### config.mk
export PLATFORM = asap7
export DESIGN_NAME = cacheline_burst_adapter
export DESIGN_NICKNAME = d
export VERILOG_FILES = /design/src/rtl/cacheline_burst_pkg.sv /design/src/rtl/cacheline_burst_adapter.sv
export SDC_FILE = /design/constraint.sdc
export NUM_CORES = 1
export LEC_CHECK = 0
export ABC_CLOCK_PERIOD_IN_PS = 1890
export BUFFER_PORTS_ARGS = -buffer_cell BUFx4_ASAP7_75t_R
export CORE_MARGIN = 0.75
export CORE_UTILIZATION = 30
export CORNER = TC
export CTS_CLUSTER_SIZE = 8
export DETAILED_ROUTE_END_ITERATION = 8
export HOLD_SLACK_MARGIN = 8.0
export PLACE_DENSITY_LB_ADDON = 0.25
export SETUP_SLACK_MARGIN = 10.0
export SLEW_MARGIN = 10
export SYNTH_ARGS = -nofsm -noshare
export SYNTH_HDL_FRONTEND = slang
export SYNTH_SLANG_ARGS = --single-unit
export TNS_END_PERCENT = 100
### constraint.sdc
# times in ps, capacitances in fF
create_clock -name clk -period 1890 [get_ports clk]
set_clock_uncertainty 15 [all_clocks]
set_input_delay 0 -clock clk [delete_from_list [all_inputs] [get_ports clk]]
set_output_delay 0 -clock clk [all_outputs]
set_load 2 [all_outputs]
### src/rtl/cacheline_burst_pkg.sv
// Shared types and sizing for the line-to-burst memory adapter.
// Beat counter width derives from the beats per line.
package cacheline_burst_pkg;

    localparam int LINE_WIDTH = 256;
    localparam int BEAT_WIDTH = 64;
    localparam int BEATS      = LINE_WIDTH / BEAT_WIDTH;
    localparam int CNT_W      = $clog2(BEATS);

    localparam logic [CNT_W-1:0] LAST_BEAT = CNT_W'(BEATS - 1);

    typedef enum logic [1:0] {
        IDLE,
        READ_BURST,
        WRITE_BURST,
        DONE
    } state_e;

endpackage

### src/rtl/cacheline_burst_adapter.sv
// Splits 256-bit line reads/writes into 4-beat 64-bit memory bursts.
// All outputs are registered; reset aborts a burst without a response.
module cacheline_burst_adapter
    import cacheline_burst_pkg::*;
(
    input  logic                  clk,
    input  logic                  rst,
    input  logic [31:0]           line_address,
    input  logic                  line_read,
    input  logic                  line_write,
    input  logic [LINE_WIDTH-1:0] line_wdata,
    output logic [LINE_WIDTH-1:0] line_rdata,
    output logic                  line_resp,
    output logic [31:0]           burst_address,
    output logic                  burst_read,
    output logic                  burst_write,
    output logic [BEAT_WIDTH-1:0] burst_wdata,
    input  logic [BEAT_WIDTH-1:0] burst_rdata,
    input  logic                  burst_resp
);

    state_e                  state_q;
    logic [CNT_W-1:0]        count_q;
    logic [CNT_W-1:0]        count_d;
    logic [LINE_WIDTH-1:0]   wline_q;
    logic [LINE_WIDTH-1:0]   rline_q;
    logic                    resp_q;
    logic [31:0]             addr_q;
    logic                    bread_q;
    logic                    bwrite_q;
    logic [BEAT_WIDTH-1:0]   wbeat_q;
    logic [31:0]             addr_d;

    // Line offset bits never reach memory; bursts are line aligned.
    logic unused_offset;
    assign unused_offset = ^line_address[4:0];

    assign count_d = count_q + 1'b1;
    assign addr_d  = {line_address[31:5], 5'b0};

    always_ff @(posedge clk or posedge rst) begin
        if (rst) begin
            state_q  <= IDLE;
            count_q  <= '0;
            wline_q  <= '0;
            rline_q  <= '0;
            resp_q   <= 1'b0;
            addr_q   <= '0;
            bread_q  <= 1'b0;
            bwrite_q <= 1'b0;
            wbeat_q  <= '0;
        end else begin
            resp_q <= 1'b0;
            unique case (state_q)
                IDLE: begin
                    if (line_write) begin
                        wline_q  <= line_wdata;
                        wbeat_q  <= line_wdata[BEAT_WIDTH-1:0];
                        addr_q   <= addr_d;
                        count_q  <= '0;
                        bwrite_q <= 1'b1;
                        state_q  <= WRITE_BURST;
                    end else if (line_read) begin
                        addr_q  <= addr_d;
                        count_q <= '0;
                        bread_q <= 1'b1;
                        state_q <= READ_BURST;
                    end
                end
                READ_BURST: begin
                    if (burst_resp) begin
                        rline_q[BEAT_WIDTH*int'(count_q) +: BEAT_WIDTH]
                            <= burst_rdata;
                        if (count_q == LAST_BEAT) begin
                            bread_q <= 1'b0;
                            resp_q  <= 1'b1;
                            state_q <= DONE;
                        end else begin
                            count_q <= count_d;
                        end
                    end
                end
                WRITE_BURST: begin
                    if (burst_resp) begin
                        if (count_q == LAST_BEAT) begin
                            bwrite_q <= 1'b0;
                            resp_q   <= 1'b1;
                            state_q  <= DONE;
                        end else begin
                            count_q <= count_d;
                            wbeat_q <= wline_q[BEAT_WIDTH*int'(count_d)
                                               +: BEAT_WIDTH];
                        end
                    end
                end
                DONE: begin
                    state_q <= IDLE;
                end
                default: begin
                    state_q <= IDLE;
                end
            endcase
        end
    end

    assign line_rdata    = rline_q;
    assign line_resp     = resp_q;
    assign burst_address = addr_q;
    assign burst_read    = bread_q;
    assign burst_write   = bwrite_q;
    assign burst_wdata   = wbeat_q;

endmodule

Word-level counts from Yosys, hierarchy flattened:

Cells that the tools add are included.

* word-level logic and storage cells: 71
* output and inout bits: 355
* flip-flop bits (word level): 615

* add/sub/neg operators: 2
* reduce and logical (&&, ||, !) cells: 14
* eq/ne operators: 16
* multiplexer cells: 27
* shift-type cells: 3

Operators by type and width (count)
* $bwmux 256: 1
* $shift 64x33->256 const A: 1
* $shiftx 256x9->64: 1
* $shiftx 64x33->256: 1
* $mux 64: 3
* $pmux 64 s2: 1
* $mux 32: 2
* $neg 8->33: 1
* $ne 2x2->1 const B: 9
* $mux 2: 8
* $reduce_and 4->1: 3
* $mux 1: 8
* $reduce_bool 2->1: 4
* $eq 2x2->1 const B: 3
* $pmux 2 s3: 1
* $reduce_and 2->1: 3
* $reduce_and 5->1: 1
* $ne 2x1->1 const B: 2
* $pmux 1 s2: 2
* $pmux 2 s2: 1
* $ne 3x3->1 const B: 1
* $reduce_and 3->1: 1
* $add 2x1->2 const B: 1
* $eq 2x1->1 const B: 1
* other kinds (2): 2

Logic depth before layout (Yosys ltp):

Gate-level depths: netlist of the first run.

* depth in word-level cells: 5
* mapped depth: 7

Worst setup path after synthesis of the first run:

No wires, ideal clock.

* path kind: reg2reg
* from: reg count_q[0]
* to: reg rline_q[192], in the netlist line_rdata[192]
* path slack: 1620.2 ps
* setup time: 19.0 ps
* data arrival time: 235.8 ps
* stages on the path, launching flop included: 7
* buffers on the path: 3
* data required time: 1856.0 ps
* cells stage by stage: DFFASRHQNx1 -> BUFx6f -> NOR2x1 -> AND4x1 -> BUFx3 -> BUFx3 -> AO21x1

* longest elaborated chain between the ends: 3

RTL lines
* from (decl): RTL line cacheline_burst_adapter.sv:23 `logic [CNT_W-1:0] count_q;`
* from (signal assigned): RTL line cacheline_burst_adapter.sv:79 `count_q <= count_d;`
* from (signal assigned): RTL line cacheline_burst_adapter.sv:90 `count_q <= count_d;`
* $neg 8->33 (*): RTL line cacheline_burst_adapter.sv:72 `rline_q[BEAT_WIDTH*int'(count_q) +: BEAT_WIDTH]`
* $shiftx 64x33->256 / $shift 64x33->256 (equally long branches): RTL line cacheline_burst_adapter.sv:72
* $bwmux 256 (*): RTL line cacheline_burst_adapter.sv:72
* to (signal assigned): RTL line cacheline_burst_adapter.sv:46 `rline_q <= '0;`
* to (decl): RTL line cacheline_burst_adapter.sv:26 `logic [LINE_WIDTH-1:0] rline_q;`

Mark *: on every way between the ends. The rest lies on a longest branch, timed or not.
A chain may end at the register's enable or synchronous reset.

Worst setup path after layout of the first run:

* from: reg state_q[1]
* to: reg wline_q[70]

* longest elaborated chain between the ends: 2

RTL lines
* from (decl): RTL line cacheline_burst_adapter.sv:22 `state_e state_q;`
* from (signal assigned): RTL line cacheline_burst_adapter.sv:43 `state_q <= IDLE;`
* from (signal assigned): RTL line cacheline_burst_adapter.sv:62 `state_q <= WRITE_BURST;`
* from (signal assigned): RTL line cacheline_burst_adapter.sv:67 `state_q <= READ_BURST;`
* $logic_not 2->1: RTL line cacheline_burst_adapter.sv:54 `unique case (state_q)`
* $reduce_and 2->1 (no source line)
* to (signal assigned): RTL line cacheline_burst_adapter.sv:57 `wline_q <= line_wdata;`
* to (decl): RTL line cacheline_burst_adapter.sv:25 `logic [LINE_WIDTH-1:0] wline_q;`

Every way passes these cells.

==> metrics.txt, run 1 <==
status=finished with violations; violated checks=negative hold slack, max-slew violations; RePlAce Congestion=0.562; ant diodes=0; total length of routed wires=14100 um; first-pass GRT wire length=18700 um; GRT M3 Usage=17.7%; Vias/cell=6.24; Die H=39.0 um; RSZ-0062 raised after global routing=false; Synth area leader=DFFASRHQNx1; DP Area=515 sq um; Finished Layout Cells=6420; core outline area=1400 sq um; Pre-antenna DRT Iters=4; crit end category=flip-flop; crit-path leading delay family=buffers and inverters; nets@finish=6425; Layout area overhead=63.5%; max-slew violations=27; Rows=138; WP buf/inv=6; DRT antenna net count=0; PortBufs=701; CP dominant cell by count=BUFx24; slew margin rel.=-3.15%; leading post-synthesis cells by cell area=DFFASRHQNx1, AO21x1, OA21x2; Syn Std Cell Area=422 sq um; Die W=39.0 um; post_cts resized=0; syn_area_per_cell=0.147 sq um; Mapped Cells=2880; DR vias=40100; CP Data Arrival Time=821 ps; GR Util M2=23.1%; Psw=0.860 mW; maxcap violations=0; worst hold slack=-39.8 ps; Logic pwr share=50.6%; Netlist cell types=28; Root Driver=BUFx8; Pleak=518 nW; peak supply drop=0.00186 V; Fill cells=6669; Clock transition at path regs=10 ps; GRT Total Usage=9.89%; Initial Util=30.2%; vias in the first global route=31500; TNS Setup=0 ps; Final period util=39.8%; DP Cell Count=4355; Iter 0 DRT Violations=666; critical path, cell by cell=AND2x2 > NAND2x1 > BUFx10 > BUFx24 > BUFx24 > BUFx3 > BUFx6f > OA21x2 > BUFx2; Inserted Clock Buffers=86; wire per inst=2.20 um; post-synth top area share=54.8%; CP max FO=113; worst hold path class=input pin to flip-flop; M4 Resource Use GR=5.42%; post-DP HPWL=8250 um; # DRC=0; WS Path Type=flip-flop to flip-flop; Max Freq=1330 MHz; top_reg_cell synth=DFFASRHQNx1; sequential area share after synthesis=54.8%; busiest grt layer=M2; Sw Ratio=33.2%; clock tree sinks=610; crit path time final=752 ps; Pwr Total=2.59 mW; clock network fraction of total power=18.5%; clock latency on the worst-skew pair=108 ps; H-tree depth=3; Worst-Margin Slew=330 ps; final non-filler cell area=690 sq um; gr ovfl total=0; post-synthesis register bit count=610; Ys Warns=1; num ports=712; pwr dens=3750 nW/um^2; final number of hold-violating endpoints=164; r2r setup slk=1138 ps; CP max-delay cell=BUFx6f; CTS tree=built; CP Launch Type=flip-flop; Int Pwr=1.73 mW; slowest cell delay on critical path=102 ps; Final setup viols=0; maximum clock path buffer count=3; FFs w/ async S/R, synth=100%; share of layout cells above drive strength 1=55.6%; Sequential Power Share=30.9%; Critical Path RT=1959 ps; Post-synth top cells=DFFASRHQNx1, INVx1, AO21x1; count leader, synth=DFFASRHQNx1; largest net degree at the start of global routing=198; die area=1520 sq um
[metrics by stage]
step	setup slack [ps]	hold slack, ps	util [%]
6_report	1138	-39.8	49.4
5_1_grt	1111	-49.4	49.4
4_1_cts	1237	-99.4	43.6
3_5_place_dp	1258	12.6	36.9
3_3_place_gp	1246	13.0	36.9
2_1_floorplan	168	-7.10	-
[power by group through the flow]
stage / logic [mW] / clock network, mW / registers (mW)
after floorplan: 0.795 / 0 / 0.805
after global placement: 1.09 / 0 / 0.802
after detailed placement: 1.09 / 0 / 0.802
after CTS: 1.22 / 0.484 / 0.797
after global routing: 1.37 / 0.499 / 0.810
final: 1.31 / 0.479 / 0.799
[flip-flops by register name, summed over array words and instances, names as in the netlist]
register / cells
line_rdata: 256
burst_address: 27
wline_q: 256
burst_wdata: 64
line_resp: 1
count_q: 2
burst_write: 1
state_q: 2
burst_read: 1
[cell usage in the layout, fill, tap and decap left out, types with 6 or more instances in the layout]
cell,netlist,layout
AO22x2,64,64
BUFx6f,9,6
NOR2x1,266,266
BUFx2,151,1965
AND3x1,12,12
OR2x2,28,28
BUFx24,0,6
TIEHIx1,1,610
AO21x1,388,387
INVx1,486,484
BUFx16f,0,79
BUFx3,33,22
BUFx8,0,9
OA211x2,186,186
OA21x2,289,289
NAND2x1,250,250
OR4x1,9,9
BUFx4,0,701
DFFASRHQNx1,610,610
OR3x1,55,55
[path summary, 6_finish.rpt]
path,from,end,depth (start not counted)
max,state_q[1],wline_q[70],9
min,line_wdata[205],wline_q[205],5
max reg2reg,state_q[1],wline_q[70],9
min reg2reg,burst_wdata[53],burst_wdata[53],2
max in group asynchronous,rst,wline_q[136],12
min in group asynchronous,rst,line_rdata[68],8
[logic make-up (layout without fill, tap and decap cells)]
family / after synthesis / after routing / synth area share, %
flops: 610 / 610 / 54.8
compound gates: 933 / 933 / 22.6
simple gates: 631 / 631 / 13.2
other cells: 2 / 615 / 0.0207
buf+inv: 704 / 3285 / 9.49
[cell type report]
type / count / area, sq um / area share [%]
clock inverter: 6 / 2.00 / 0.289
multi-input combinational: 1564 / 151 / 21.8
timing repair buffer: 2704 / 221 / 32.0
tie: 615 / 26.9 / 3.90
clock buffer: 88 / 26.9 / 3.90
tap: 346 / 10.1 / 1.46
inverter: 487 / 21.4 / 3.10
sequential: 610 / 231 / 33.5
[worst register-to-register path: cells and delay by family (launching register included)]
kind	cells	stage delay, ps
simple gates	2	81
buf+inv	6	457
flops	1	97
compound gates	1	79
[metal layers]
| metal | share of wire [%] | wire length, um |
|---|---|---|
| M7 | 0.0071 | 1 |
| M6 | 0 | 0 |
| M5 | 4.2 | 588 |
| M4 | 14 | 1950 |
| M3 | 46 | 6530 |
| M2 | 36 | 5030 |
[what timing repair did]
item                      CTS  global route
hold buffers              893          1072
hold endpoints to repair  941           530
setup buffers               0             0
Power figures use the tool's default switching activity.
==> inputs of run 2 (changes only) <==
ABC_CLOCK_PERIOD_IN_PS = 731   (was 1890)
clock period = 731 ps   (was 1890 ps; I/O delays follow)
==> metrics.txt, run 2 (same netlist as run 1, synthesis figures left out) <==
status=finished with violations (unchanged); violated checks=negative hold slack (was negative hold slack, max-slew violations); wire per inst=2.24 um (was 2.20 um); Final setup viols=0 (unchanged); clock tree sinks=610 (unchanged); peak supply drop=0.00457 V (was 0.00186 V); gr ovfl total=0 (unchanged); Initial Util=30.2% (unchanged); pwr dens=9740 nW/um^2 (was 3750 nW/um^2); Worst-Margin Slew=305 ps (was 330 ps); Final period util=69.4% (was 39.8%); worst hold path class=input pin to flip-flop (unchanged); Die H=39.0 um (unchanged); final number of hold-violating endpoints=168 (was 164); CTS tree=built (unchanged); crit path time final=507 ps (was 752 ps); die area=1520 sq um (unchanged); critical path, cell by cell=BUFx3 > AND2x2 > BUFx3 > BUFx6f > AO21x1 > OA21x2 > BUFx2 > BUFx2 (was AND2x2 > NAND2x1 > BUFx10 > BUFx24 > BUFx24 > BUFx3 > BUFx6f > OA21x2 > BUFx2); crit end category=flip-flop (unchanged); core outline area=1400 sq um (unchanged); RePlAce Congestion=0.564 (was 0.562); Pre-antenna DRT Iters=4 (unchanged); DRT antenna net count=0 (unchanged); post-DP HPWL=8500 um (was 8250 um); final worst-path setup slack=224 ps (was 1138 ps); share of layout cells above drive strength 1=55.6% (about the same); CP max-delay cell=AND2x2 (was BUFx6f); Reg area=231 sq um (unchanged); hold buffers post-CTS=893 (unchanged); H-tree depth=3 (unchanged); most frequent cells in the layout=BUFx2, BUFx4, DFFASRHQNx1, TIEHIx1, INVx1 (unchanged); vias in the first global route=31500 (about the same); Rows=138 (unchanged); Inserted Clock Buffers=86 (unchanged); Vias/cell=6.28 (was 6.24); RSZ-0062 raised after global routing=false (unchanged); GRT Total Usage=10.1% (was 9.89%); area occupied by multi-input gates=151 sq um (unchanged); Pleak=517 nW (was 518 nW); # DRC=0 (unchanged); Critical Path RT=800 ps (was 1959 ps); ant diodes=0 (unchanged); CP Data Arrival Time=577 ps (was 821 ps); PortBufs=701 (unchanged); slowest cell delay on critical path=67 ps (was 102 ps); Pwr Total=6.73 mW (was 2.59 mW); Die W=39.0 um (unchanged); Clock transition at path regs=11 ps (was 10 ps); largest net degree at the start of global routing=120 (was 198); Fill cells=6749 (was 6669); CP max FO=100 (was 113); CP Launch Type=flip-flop (unchanged); Layout area overhead=63.7% (was 63.5%); num ports=712 (unchanged); max-slew violations=0 (was 27); first-pass GRT wire length=19000 um (was 18700 um); maxcap violations=0 (unchanged); Post CTS Setup Buffer Count=0 (unchanged); DP Area=517 sq um (was 515 sq um); clock latency on the worst-skew pair=110 ps (was 108 ps); slew margin rel.=4.59% (was -3.15%); final non-filler cell area=691 sq um (was 690 sq um); maximum clock path buffer count=3 (unchanged); Max Freq=1970 MHz (was 1330 MHz); TNS Setup=0 ps (unchanged); DR vias=40400 (was 40100); nets@finish=6433 (was 6425); Root Driver=BUFx8 (unchanged); worst hold slack=-43.9 ps (was -39.8 ps); Iter 0 DRT Violations=846 (was 666); setup slack at placement=292 ps (was 1258 ps); WS Path Type=flip-flop to flip-flop (unchanged); most common cell after layout, fill and taps aside=BUFx2 (unchanged); total length of routed wires=14400 um (was 14100 um)
-- run 2: cell count changes in the layout (fill, tap and decap cells not counted), sizes merged --
cell | previous run | this run
INV | 489 | 488
CKINVDC | 4 | 6
BUF | 2792 | 2799
-- run 2: area by class of cell --
type | instances | share of cell area [%]
clock buffers | 87 | 3.85
flip-flops and latches | 610 | 33.5
tie cells | 615 | 3.89
well taps | 346 | 1.46
multi-input cells | 1564 | 21.8
inverters | 487 | 3.11
repair buffers | 2712 | 32.0
clock inverters | 7 | 0.428
-- run 2: report_power, final --
part | internal [mW] | total [mW] | switching [mW]
Sequential | 1.76 | 2.07 | 0.310
Clock | 0.784 | 1.25 | 0.470
Combinational | 1.93 | 3.41 | 1.48
Total | 4.47 | 6.73 | 2.26
-- run 2: routing by layer --
layer	GRT usage, %	wire, um
M7	0	0
M6	0	3
M5	2.64	489
M4	4.71	1950
M3	18.7	6760
M2	23.9	5190
-- run 2: through the flow --
| step | std cells | utilization, % | hold WS [ps] |
|---|---|---|---|
| 6_report | 6428 | 49.5 | -43.9 |
| 5_1_grt | 6428 | 49.5 | -51.6 |
| 4_1_cts | 5352 | 43.8 | -103 |
| 3_5_place_dp | 4365 | 37.0 | 11.4 |
| 3_3_place_gp | 4365 | 37.0 | 12.6 |
| 2_1_floorplan | 3493 | - | -7.10 |
-- run 2: worst max-delay path: cells and delay by family (launching register included) --
kind                   cells  cell delay [ps]
buffers and inverters      5              176
AO/OA/AOI/OAI              2               69
AND/OR/NAND/NOR            1               67
flip-flops                 1               57
-- run 2: worst paths after layout --
| check | depth (start not counted) | start | to | slack [ps] |
|---|---|---|---|---|
| setup / recovery | 8 | state_q[0] | wline_q[49] | 224 |
| hold / removal | 5 | line_wdata[222] | wline_q[222] | -44 |
| setup reg to reg | 8 | state_q[0] | wline_q[49] | 224 |
| hold reg to reg | 2 | burst_wdata[36] | burst_wdata[36] | 56 |
| max in group asynchronous | 10 | rst | line_rdata[41] | 544 |
| min in group asynchronous | 9 | rst | burst_wdata[47] | 31 |
==> inputs of run 3 (changes only) <==
ABC_CLOCK_PERIOD_IN_PS = 440   (was 731)
clock period = 440 ps   (was 731 ps; I/O delays follow)
==> metrics.txt, run 3 (same netlist as run 1, synthesis figures left out) <==
RSZ-0062 raised after global routing=false (unchanged); Layout area overhead=64.0% (was 63.7%); status=finished with violations (unchanged); Clock transition at path regs=10 ps (was 11 ps); total length of routed wires=14600 um (was 14400 um); Inserted Clock Buffers=86 (unchanged); final worst-path setup slack=41.3 ps (was 224 ps); WS Path Type=flip-flop to flip-flop (unchanged); Die W=39.0 um (unchanged); clock latency on the worst-skew pair=108 ps (was 110 ps); crit end category=flip-flop (unchanged); share of layout cells above drive strength 1=55.8% (was 55.6%); setup slack at placement=85.7 ps (was 292 ps); worst hold path class=input pin to flip-flop (unchanged); most frequent cells in the layout=BUFx2, BUFx4, DFFASRHQNx1, TIEHIx1, INVx1 (unchanged); maximum clock path buffer count=3 (unchanged); wire per inst=2.26 um (was 2.24 um); DR vias=40700 (was 40400); Pleak=520 nW (was 517 nW); Initial Util=30.2% (unchanged); # DRC=0 (unchanged); final number of hold-violating endpoints=160 (was 168); peak supply drop=0.00726 V (was 0.00457 V); RePlAce Congestion=0.564 (about the same); Worst-Margin Slew=269 ps (was 305 ps); CTS tree=built (unchanged); maxcap violations=0 (unchanged); CP Data Arrival Time=467 ps (was 577 ps); max-slew violations=0 (unchanged); TNS Setup=0 ps (unchanged); num ports=712 (unchanged); die area=1520 sq um (unchanged); Vias/cell=6.31 (was 6.28); Final setup viols=0 (unchanged); CP Launch Type=flip-flop (unchanged); Die H=39.0 um (unchanged); core outline area=1400 sq um (unchanged); Final period util=90.6% (was 69.4%); first-pass GRT wire length=19100 um (was 19000 um); H-tree depth=3 (unchanged); clock tree sinks=610 (unchanged); ant diodes=0 (unchanged); GRT Total Usage=10.1% (about the same); largest net degree at the start of global routing=121 (was 120); Rows=138 (unchanged); most common cell after layout, fill and taps aside=BUFx2 (unchanged); Max Freq=2510 MHz (was 1970 MHz); post-DP HPWL=8650 um (was 8500 um); slew margin rel.=16.0% (was 4.59%); vias in the first global route=31800 (was 31500); Root Driver=BUFx8 (unchanged); pwr dens=16000 nW/um^2 (was 9740 nW/um^2); Critical Path RT=509 ps (was 800 ps); violated checks=negative hold slack (unchanged); crit path time final=399 ps (was 507 ps); Iter 0 DRT Violations=954 (was 846); DRT antenna net count=0 (unchanged); gr ovfl total=0 (unchanged); PortBufs=701 (unchanged); nets@finish=6458 (was 6433); hold buffers post-CTS=898 (was 893); Post CTS Setup Buffer Count=0 (unchanged); CP max FO=59 (was 100); Pre-antenna DRT Iters=5 (was 4); worst hold slack=-55.4 ps (was -43.9 ps); Fill cells=6579 (was 6749)
## run 3: cell count changes in the layout (fill, tap and decap cells not counted)
| cell | delta |
|---|---|
| BUFx10 | +3 |
| BUFx2 | +8 |
| BUFx24 | -2 |
| BUFx3 | +6 |
| BUFx6f | +10 |
| CKINVDCx11 | -1 |
| CKINVDCx14 | +1 |
| CKINVDCx16 | +1 |
| CKINVDCx20 | -2 |
| INVx11 | -1 |
| INVx8 | +1 |
## run 3: worst paths after layout
| check | start | endpoint | slack (ps) | depth (start not counted) |
|---|---|---|---|---|
| worst min register to register | burst_read | burst_read | 44 | 1 |
| worst max register to register | state_q[1] | wline_q[142] | 41 | 8 |
| max in group asynchronous | rst | line_rdata[253] | 234 | 9 |
| worst max-delay path | state_q[1] | wline_q[142] | 41 | 8 |
| min in group asynchronous | rst | line_rdata[79] | 23 | 8 |
| worst min-delay path | line_wdata[180] | wline_q[180] | -55 | 4 |
## run 3: cell type report
type	instances	area (sq um)	share of cell area [%]
clock buffer	87	26.6	3.84
inverter	487	21.7	3.13
multi-input combinational	1564	151	21.8
sequential	610	231	33.4
tap	346	10.1	1.46
clock inverter	6	2.06	0.297
tie	615	26.9	3.88
timing repair buffer	2737	223	32.2
## run 3: per-stage QoR
stage / instances / util [%] / cell area (sq um) / power (mW)
after global placement: 4384 / 37.2 / 520 / 8.15
after detailed placement: 4384 / 37.2 / 520 / 8.16
final: 6452 / 49.6 / 692 / 11.1
after floorplan: 3493 / - / 449 / 6.82
after global routing: 6452 / 49.6 / 692 / 11.5
after CTS: 5375 / 44.0 / 614 / 10.8
## run 3: worst max-delay path: stages (launching register included)
cell and delay (ps):
DFFASRHQNx1 98, AND2x2 48, NAND2x1 15, BUFx6f 31, BUFx6f 52, OA21x2 38, BUFx2 18, BUFx2 16
BUFx2 17
## run 3: per-layer routing
metal | GRT usage (%) | wire length [um] | up-vias
M7 | 0 | 0 | -
M6 | 0 | 3 | 0
M5 | 2.64 | 561 | 4
M4 | 5.23 | 2020 | 505
M3 | 18.6 | 6720 | 3040
M2 | 23.7 | 5280 | 22100
M1 | - | - | 15000
## run 3: power by group
part | internal (mW) | switching [mW] | leakage [nW]
sequential | 2.93 | 0.516 | 111
clock | 1.29 | 0.757 | 44.0
combinational | 3.15 | 2.44 | 364
